--- src/rtl/au_stream_stats_pkg.sv ---
// Shared definitions for the stream-statistics sequencer and its abs/max/min unit.
package au_stream_stats_pkg;

   // AU opcodes, presented to the unit as {c1, c0}
   localparam logic [1:0] OP_ABS = 2'b00;
   localparam logic [1:0] OP_MAX = 2'b01;
   localparam logic [1:0] OP_MIN = 2'b10;

   // Sequencer state encodings, 3-bit binary
   localparam logic [2:0] ST_IDLE = 3'd0;
   localparam logic [2:0] ST_ABS  = 3'd1;
   localparam logic [2:0] ST_MAX  = 3'd2;
   localparam logic [2:0] ST_MIN  = 3'd3;
   localparam logic [2:0] ST_MABS = 3'd4;
   localparam logic [2:0] ST_OUT  = 3'd5;

endpackage

--- src/rtl/au_stream_stats_abs_max_min.sv ---
// Combinational abs/max/min unit. Ordering uses the sign of the wrapped
// difference a-b, and abs of the most negative value stays negative; callers
// keep |a-b| below 2^(WIDTH-1) for in-range results.
module abs_max_min #(
   parameter int WIDTH = 16
) (
   input  logic [WIDTH-1:0] a_i,
   input  logic [WIDTH-1:0] b_i,
   input  logic             c1_i,
   input  logic             c0_i,
   output logic [WIDTH-1:0] result_o
);

   logic [WIDTH-1:0] diff;
   logic [WIDTH-1:0] c1_v;
   logic [WIDTH-1:0] c0_v;
   logic [WIDTH-1:0] lt_v;
   logic [WIDTH-1:0] abs_b;
   logic [WIDTH-1:0] max_ab;
   logic [WIDTH-1:0] min_ab;

   // control bits and the a<b flag replicated across the datapath width
   always_comb begin
      diff     = a_i - b_i;
      c1_v     = {WIDTH{c1_i}};
      c0_v     = {WIDTH{c0_i}};
      lt_v     = {WIDTH{diff[WIDTH-1]}};
      abs_b    = b_i[WIDTH-1] ? (~b_i + 1'b1) : b_i;
      max_ab   = (lt_v & b_i) | (~lt_v & a_i);
      min_ab   = (lt_v & a_i) | (~lt_v & b_i);
      result_o = (c1_v & min_ab) | (~c1_v & c0_v & max_ab) | (~c1_v & ~c0_v & abs_b);
   end

endmodule

--- src/rtl/au_stream_stats.sv ---
// Per-frame max / min / max-magnitude over a signed sample stream, sharing a
// single abs_max_min unit across four compute states per sample.
//
// state | meaning
// IDLE  | waiting for a sample, in_ready high
// ABS   | mag <= abs(sample)
// MAX   | run_max <= max(run_max, sample)
// MIN   | run_min <= min(run_min, sample)
// MABS  | run_maxabs <= max(run_maxabs, mag); frame ends here if last
// OUT   | frame result presented until out_ready
module au_stream_stats
   import au_stream_stats_pkg::*;
#(
   parameter int WIDTH = 16,
   parameter int CNT_W = 8
) (
   input  logic             clk,
   input  logic             rst_n,
   input  logic             in_valid,
   output logic             in_ready,
   input  logic [WIDTH-1:0] in_data,
   input  logic             in_last,
   output logic             out_valid,
   input  logic             out_ready,
   output logic [WIDTH-1:0] out_max,
   output logic [WIDTH-1:0] out_min,
   output logic [WIDTH-1:0] out_maxabs,
   output logic [CNT_W-1:0] out_count,
   output logic             busy
);

   logic [2:0]       state_q, state_d;
   logic [WIDTH-1:0] sample_q, sample_d;
   logic [WIDTH-1:0] mag_q, mag_d;
   logic [WIDTH-1:0] run_max_q, run_max_d;
   logic [WIDTH-1:0] run_min_q, run_min_d;
   logic [WIDTH-1:0] run_maxabs_q, run_maxabs_d;
   logic [CNT_W-1:0] count_q, count_d;
   logic             first_q, first_d;
   logic             last_q, last_d;

   logic [1:0]       au_op;
   logic [WIDTH-1:0] au_a, au_b, au_res;

   abs_max_min #(.WIDTH(WIDTH)) u_au (
      .a_i      (au_a),
      .b_i      (au_b),
      .c1_i     (au_op[1]),
      .c0_i     (au_op[0]),
      .result_o (au_res)
   );

   // AU operands and opcode come only from state and registers; on the first
   // sample of a frame the running value is replaced by the sample itself
   always_comb begin
      au_op = OP_ABS;
      au_a  = sample_q;
      au_b  = sample_q;
      unique case (state_q)
         ST_MAX: begin
            au_op = OP_MAX;
            au_a  = first_q ? sample_q : run_max_q;
         end
         ST_MIN: begin
            au_op = OP_MIN;
            au_a  = first_q ? sample_q : run_min_q;
         end
         ST_MABS: begin
            au_op = OP_MAX;
            au_a  = first_q ? mag_q : run_maxabs_q;
            au_b  = mag_q;
         end
         default: ;
      endcase
   end

   // next-state and register-update logic; each result register captures the
   // AU only in its own state
   always_comb begin
      state_d      = state_q;
      sample_d     = sample_q;
      mag_d        = mag_q;
      run_max_d    = run_max_q;
      run_min_d    = run_min_q;
      run_maxabs_d = run_maxabs_q;
      count_d      = count_q;
      first_d      = first_q;
      last_d       = last_q;
      unique case (state_q)
         ST_IDLE: begin
            if (in_valid) begin
               sample_d = in_data;
               last_d   = in_last;
               count_d  = (count_q == {CNT_W{1'b1}}) ? count_q : count_q + 1'b1;
               state_d  = ST_ABS;
            end
         end
         ST_ABS: begin
            mag_d   = au_res;
            state_d = ST_MAX;
         end
         ST_MAX: begin
            run_max_d = au_res;
            state_d   = ST_MIN;
         end
         ST_MIN: begin
            run_min_d = au_res;
            state_d   = ST_MABS;
         end
         ST_MABS: begin
            run_maxabs_d = au_res;
            first_d      = 1'b0;
            state_d      = last_q ? ST_OUT : ST_IDLE;
         end
         ST_OUT: begin
            if (out_ready) begin
               count_d = '0;
               first_d = 1'b1;
               state_d = ST_IDLE;
            end
         end
         default: state_d = ST_IDLE;
      endcase
   end

   // state and datapath registers; reset discards any partial frame
   always_ff @(posedge clk or negedge rst_n) begin
      if (!rst_n) begin
         state_q      <= ST_IDLE;
         sample_q     <= '0;
         mag_q        <= '0;
         run_max_q    <= '0;
         run_min_q    <= '0;
         run_maxabs_q <= '0;
         count_q      <= '0;
         first_q      <= 1'b1;
         last_q       <= 1'b0;
      end else begin
         state_q      <= state_d;
         sample_q     <= sample_d;
         mag_q        <= mag_d;
         run_max_q    <= run_max_d;
         run_min_q    <= run_min_d;
         run_maxabs_q <= run_maxabs_d;
         count_q      <= count_d;
         first_q      <= first_d;
         last_q       <= last_d;
      end
   end

   // handshake and status decode; in_ready stays low while reset is held
   always_comb begin
      in_ready   = (state_q == ST_IDLE) && rst_n;
      out_valid  = (state_q == ST_OUT);
      busy       = (state_q != ST_IDLE);
      out_max    = run_max_q;
      out_min    = run_min_q;
      out_maxabs = run_maxabs_q;
      out_count  = count_q;
   end

endmodule
--- config.mk ---
export PLATFORM = asap7
export DESIGN_NAME = au_stream_stats
export DESIGN_NICKNAME = d
export VERILOG_FILES = /design/src/rtl/au_stream_stats_pkg.sv /design/src/rtl/au_stream_stats_abs_max_min.sv /design/src/rtl/au_stream_stats.sv
export SDC_FILE = /design/constraint.sdc
export NUM_CORES = 1
export LEC_CHECK = 0
export BUFFER_PORTS_ARGS = -buffer_cell BUFx2_ASAP7_75t_R
export CORE_MARGIN = 0.5
export CORE_UTILIZATION = 61
export CORNER = BC
export CTS_CLUSTER_DIAMETER = 20
export CTS_CLUSTER_SIZE = 14
export DETAILED_ROUTE_END_ITERATION = 12
export GPL_TIMING_DRIVEN = 1
export PLACE_DENSITY = 0.84
export SYNTH_ARGS = -nofsm -noshare
export SYNTH_HDL_FRONTEND = slang
export SYNTH_SLANG_ARGS = --single-unit
--- constraint.sdc ---
# times in ps, capacitances in fF
create_clock -name clk -period 685 [get_ports clk]
set_clock_uncertainty 5 [all_clocks]
set_input_delay 68.5 -clock clk [delete_from_list [all_inputs] [get_ports clk]]
set_output_delay 68.5 -clock clk [all_outputs]
set_load 1 [all_outputs]
==> impl_results.md, run 1 <==
- Result of the run: completed
- Total of hold buffers inserted after clock tree synthesis: 0
- Final Cycle Share: approximately 90%
- Total GRT Usage: 14.29%
- Overall die height: 13.85 µm
- Xor and xnor fraction of the mapped netlist area: roughly 3.9%
- Total congestion overflow after global routing: 0
- Std-Cell Rows: 47
- Register-to-Register Path Depth: 12
- Endpoint type of the worst setup path: register
- Number of buffers created by CTS: 9
- Sequential cell area in the final layout: about 35 µm²
- Sequential-to-total area share from yosys stat: 35.01%
- Post-detailed-placement half-perimeter wirelength: 1641 µm
- Basic-gate share of the synthesized area counting and, or, nand and nor cells: 22.07%
- Largest net degree at the start of global routing: 50
- Category of the worst setup path launch point: register
- Final #Nets: 903
- Rel. slew slack: 36.72%
- Number of iterations in the first detailed-routing pass: 4
- Post-layout utilization of the core: roughly two thirds
- Synth top area cells: DFFASRHQNx1, OA31x2, NAND2x1
- Maximum level of the CTS H-tree: 3
- Fraction of registers with async set or reset after synthesis: 100.0%
- Register-to-register setup slack: 79 ps
- Cell area after technology mapping: a little over 100 µm²
- Most Crowded Layer GR: M2
- Summed area of non-filler cells in the final layout: roughly 110 µm²
- Start point of the critical path: state_q[0]
- Starting utilization of the core area: 62.00%
- M4 track demand over resource: 3.097%
- Number of I/O pins: 80
- Port buffer count: 79
- Max Clk Rate: 1649 MHz
- Worst Max-Slew Pin Slew: around 200 ps
- Distinct cell type count after synthesis: 42
- Clock latency at the later pin of the worst-skew pair: 49 ps
- Sinks on Clock Net: between 90 and 100
- Compound-cell area share of the yosys netlist: approximately 31%
- Global routing usage on M3: 28.08%
- Number of synthesized register bits: 93
- Wire length reported by the detailed router: 2235 µm
- Floorplan die area: ~190 µm²
- Startpoint of the worst-slack reg-to-reg timing path: state_q[0]
- Core area: ~160 µm²
- Mean cell area of the mapped netlist: 0.1350 µm²
- Class of the tightest hold or removal check: primary input to register
- Required time reported for the critical path endpoint: 715 ps
- Total number of vias: about 7700
- CTS root buf: BUFx4
- WP data arrival: 637 ps
- Number of routed nets with antenna violations: 0
- Max-cap violations: 0
- Number of DRC markers in iteration 0: approximately 170
- Maximum number of buffers from clock root to sink: 2
- Endpoints failing hold: 0
- Setup repair after global routing missed its margin: false
- Clock-pin transition on the worst setup and hold timing paths: 19 ps
- CTS resizes: 0
- Final-layout setup total negative slack: 0 ps
- R2r endpoint: out_maxabs[3]
- Last element of the critical path: out_maxabs[3]
- Share of the synthesized area in the top cell type: 35.01%
- Vias in the first global route: ~6800
- WS Path Type: register to register
- Count of warnings emitted by yosys: 1
- First-pass GRT wire length: 3498 µm
- DRC viols: 0
- Final slew viol count: 0
- Number of cells produced by synthesis: 746
- M2 Resource Use GR: 35.08%
- CTS tree: built
- Number of buffers inserted to repair setup after CTS: 0
- Area share of fa/ha/maj cells after synthesis: 0.6516%
- Die width: 13.85 µm
- Fillcell total: around 840
- Cell area after placement: approximately 110 µm²
- Dominant combinational cell family by area after synthesis: compound AO/OA/AOI/OAI gates
- Global placement routability congestion: 0.6732
- Clock period minus worst slack: 606.5 ps
- Average routed wire per standard cell: 2.281 µm
- Ratio of cells with drive above 1 in the final layout: between 30% and 40%
- Via density per instance: 7.851
- Crit-path max FO: 49
- Number of failing setup endpoints in the final timing report: 0
- Combined area of the multi-input logic cells: 58.00 µm²
- Area Growth Syn to Fin: 10.66%
- Commonest cells after routing, fill and taps aside: DFFASRHQNx1, TIEHIx1, BUFx2
- ANT cells: 0
- Post-synthesis cell type with the largest combined area: DFFASRHQNx1
- Most frequently used flop master after synthesis: DFFASRHQNx1
[routing by layer]
| metal | share of wire (%) | routed length (µm) |
|---|---|---|
| M5 | 3.0 | 67 |
| M3 | 49 | 1089 |
| M2 | 35 | 774 |
| M6 | 0 | 0 |
| M4 | 14 | 304 |
| M7 | 0 | 0 |
[critical path: stages, from the launching register on]
cell,delay [ps]
DFFASRHQNx1,86
NAND2x2,52
OR2x2,78
NAND2x1,50
OA211x2,40
OR3x1,21
AO211x2,18
AO31x2,13
OA211x2,31
XNOR2x1,66
XNOR2x2,41
AO22x1,24
OA21x2,18
[flip-flops by register name (all words and copies together) (netlist names)]
signal,cells
last_q,1
out_max,16
out_maxabs,16
state_q,3
out_count,8
sample_q,16
first_q,1
out_min,16
mag_q,16
[cells by family (layout without fill, tap and decap cells)]
| logic type | count (synthesis) | after routing |
|---|---|---|
| compound gates | 251 | 251 |
| xor+xnor | 24 | 24 |
| fa+ha+maj | 5 | 5 |
| buf+inv | 125 | 173 |
| flops | 93 | 93 |
| other cells | 1 | 93 |
| simple gates | 247 | 247 |
[synthesized netlist by cell type (2+ instances only)]
library cell and count:
OA31x2 35, BUFx2 44, OA222x2 3, OA22x2 6, XOR2x2 2, OR2x2 10
AND2x2 56, MAJx2 5, AOI22x1 7, AOI221x1 2, DFFASRHQNx1 93, OR4x1 12
OA21x2 57, XNOR2x1 2, AND3x1 21, AO21x1 66, INVx2 4, AND4x1 3
NAND3x1 2, AO22x1 3, OAI21x1 18, INVx1 69, AOI21x1 31, XNOR2x2 20
OR3x1 28, AO32x1 5, BUFx6f 4, NAND2x1 74, BUFx3 4, OA211x2 12
NOR2x1 36, AO221x1 2
[how the worst min path moves through the flow]
stage	startpoint	end	slack, ps	depth (start not counted)
after floorplan	out_maxabs[2]	out_maxabs[2]	34	1
after global placement	out_count[3]	out_count[3]	35	1
after detailed placement	out_count[3]	out_count[3]	36	1
after CTS	in_data[0]	sample_q[0]	23	2
after global routing	in_last	last_q	22	2
final	in_data[9]	sample_q[9]	25	2
[area by class of cell]
class,instances,share of cell area [%]
Inverter,73,2.918
Clock buffer,15,1.636
Sequential cell,93,31.64
Multi-Input combinational cell,527,52.05
Timing Repair Buffer,85,5.640
Tie cell,93,3.651
Tap cell,94,2.460
[through the flow]
| stage | std cells | hold slack (ps) | worst slack (ps) |
|---|---|---|---|
| 2_1_floorplan | 838 | 33.71 | 285.6 |
| 3_3_place_gp | 965 | 35.18 | 131.6 |
| 3_5_place_dp | 965 | 35.99 | 119.3 |
| 4_1_cts | 980 | 23.34 | 113.5 |
| 5_1_grt | 980 | 21.64 | 78.29 |
| 6_report | 980 | 24.57 | 78.53 |
Power of run 1 is left out: the tool's default activity adds up to more than one toggle a clock period on the data nets, which glitch-free logic cannot reach.
==> run 2: changes to the inputs <==
--- a/config.mk
+++ b/config.mk
@@ -6,11 +6,11 @@
 export NUM_CORES = 1
 export LEC_CHECK = 0
 export BUFFER_PORTS_ARGS = -buffer_cell BUFx2_ASAP7_75t_R
-export CORE_MARGIN = 0.5
+export CORE_MARGIN = 3
 export CORE_UTILIZATION = 61
 export CORNER = BC
+export CTS_BUF_LIST = BUFx4_ASAP7_75t_R BUFx8_ASAP7_75t_R
 export CTS_CLUSTER_DIAMETER = 20
-export CTS_CLUSTER_SIZE = 14
 export DETAILED_ROUTE_END_ITERATION = 12
 export GPL_TIMING_DRIVEN = 1
 export PLACE_DENSITY = 0.84
==> run 2 against run 1 <==
  * Flip-flop and latch count did not move
  * Core utilization rose by 1.3 points
  * Non-clock buffer count rose by 1
  * Global-route usage fell by 6.5 points
  * Highest routed layer is now M6
  * First-iteration DRC count rose by 54%
==> impl_results.md, run 2 (synthesis gave the netlist of run 1 again) <==
- Result of the run: completed
- Vias in the first global route: 6611 (-2.5%)
- Worst setup timing slack at the placement stage: 142.7 ps (+23.34 ps)
- Number of buffers inserted to repair setup after CTS: 0 (unchanged)
- Maximum level of the CTS H-tree: 3 (unchanged)
- WS Path Type: register to register
- Sinks on Clock Net: 93 (unchanged)
- Max-cap violations: 0 (unchanged)
- Std-Cell Rows: 46 (-2.1%)
- Maximum number of buffers from clock root to sink: 2 (unchanged)
- Wire length reported by the detailed router: 2366 µm (+5.9%)
- CTS resizes: 0 (unchanged)
- Number of DRC markers in iteration 0: 266 (+54%)
- Number of I/O pins: 80 (unchanged)
- Clock latency at the later pin of the worst-skew pair: 50 ps (about the same)
- Number of buffers created by CTS: 9 (unchanged)
- Cell area after placement: 109.6 µm² (about the same)
- Floorplan die area: 355.2 µm² (+85%)
- Total number of vias: 7520 (-2.3%)
- Final #Nets: 904 (+0.11%)
- Endpoints failing hold: 0 (unchanged)
- Rel. slew slack: 43.62% (+6.9 points)
- Summed area of non-filler cells in the final layout: 111.1 µm² (-0.27%)
- Starting utilization of the core area: 63.35% (+1.3 points)
- Setup repair after global routing missed its margin: false
- Category of the worst setup path launch point: register
- Die width: 18.85 µm (+36%)
- CP peak stage delay: 84 ps (-2 ps)
- Ratio of cells with drive above 1 in the final layout: 35.44% (unchanged)
- Final slew viol count: 0 (unchanged)
- Average routed wire per standard cell: 2.419 µm (+6.1%)
- Total congestion overflow after global routing: 0 (unchanged)
- Max Clk Rate: 1763 MHz (+6.9%)
- CTS tree: built
- Standard cell with the maximum stage delay on the critical path: DFFASRHQNx1
- Overall die height: 18.85 µm (+36%)
- Crit-path max FO: 36 (-27%)
- CTS root buf: BUFx4
- Final WS setup: 117.7 ps (+39.14 ps)
- Number of buffer and inverter stages on the critical path: 0 (unchanged)
- Worst Max-Slew Pin Slew: 180.4 ps (-22.10 ps)
- Post-detailed-placement half-perimeter wirelength: 1815 µm (+11%)
- Largest net degree at the start of global routing: 49 (-2.0%)
- Endpoint type of the worst setup path: register
- Clock-pin transition on the worst setup and hold timing paths: 21 ps (about the same)
- DRC viols: 0 (unchanged)
- Final Cycle Share: 82.82% (-5.7 points)
- Number of iterations in the first detailed-routing pass: 4 (unchanged)
- First-pass GRT wire length: 3627 µm (+3.7%)
- Class of the tightest hold or removal check: primary input to register
- Via density per instance: 7.689 (-2.1%)
- Number of failing setup endpoints in the final timing report: 0 (unchanged)
- Core area: 159.0 µm² (-2.1%)
- Port buffer count: 79 (unchanged)
- Cells traversed along the worst timing path: NAND2x2 > NOR2x2 > OR2x2 > OA22x2 > MAJx2 > OR5x1 > AO31x2 > OA211x2 > XNOR2x1 > XNOR2x2 > AO32x1 > OA21x2
- Commonest cells after routing, fill and taps aside: DFFASRHQNx1, TIEHIx1, BUFx2
- Clock period minus worst slack: 567.3 ps (-39.14 ps)
- Area Growth Syn to Fin: 10.35%
- Total of hold buffers inserted after clock tree synthesis: 0 (unchanged)
- Crit-path leading delay family: simple AND/OR/NAND/NOR gates
- Number of routed nets with antenna violations: 0 (unchanged)
- WP data arrival: 598 ps (-38 ps)
- Final-layout setup total negative slack: 0 ps (unchanged)
- ANT cells: 0 (unchanged)
- Required time reported for the critical path endpoint: 716 ps (about the same)
- Global placement routability congestion: 0.6388 (-5.1%)
- Total GRT Usage: 7.757% (-6.5 points)
==> run 2: cell type report <==
| cell class | instances | area (µm²) |
|---|---|---|
| clock buffer | 12 | 1.371 |
| tap | 92 | 2.683 |
| clock inverter | 2 | 0.1166 |
| multi-input combinational | 527 | 58.00 |
| tie | 93 | 4.068 |
| timing repair buffer | 86 | 6.371 |
| inverter | 73 | 3.251 |
| fill | 827 | 47.84 |
| sequential | 93 | 35.25 |
==> run 2: final timing paths <==
kind	start	to	slack (ps)	cells after the start
min reg2reg	out_count[3]	out_count[3]	36	1
min in group asynchronous	rst_n	out_maxabs[3]	30	2
max	state_q[0]	out_maxabs[0]	118	12
max reg2reg	state_q[0]	out_maxabs[0]	118	12
min	in_data[9]	sample_q[9]	24	2
max in group asynchronous	rst_n	first_q	498	3
==> run 2: per-layer routing <==
layer / routed length (µm) / vias up / GRT usage, %
M7: 0 / - / 0
M6: 1 / 0 / 0
M5: 45 / 4 / 1.294
M4: 340 / 58 / 2.992
M3: 1116 / 634 / 14.98
M2: 862 / 4094 / 18.31
M1: - / 2730 / -
==> run 2: through the flow <==
stage	util (%)	hold WS (ps)	cells
detailed placement	68.97	35.31	964
floorplan	-	33.71	838
CTS	69.90	23.53	978
finish	69.90	24.00	978
global route	69.90	22.07	978
global placement	68.97	35.49	964
Power of run 2 is left out for the same reason.
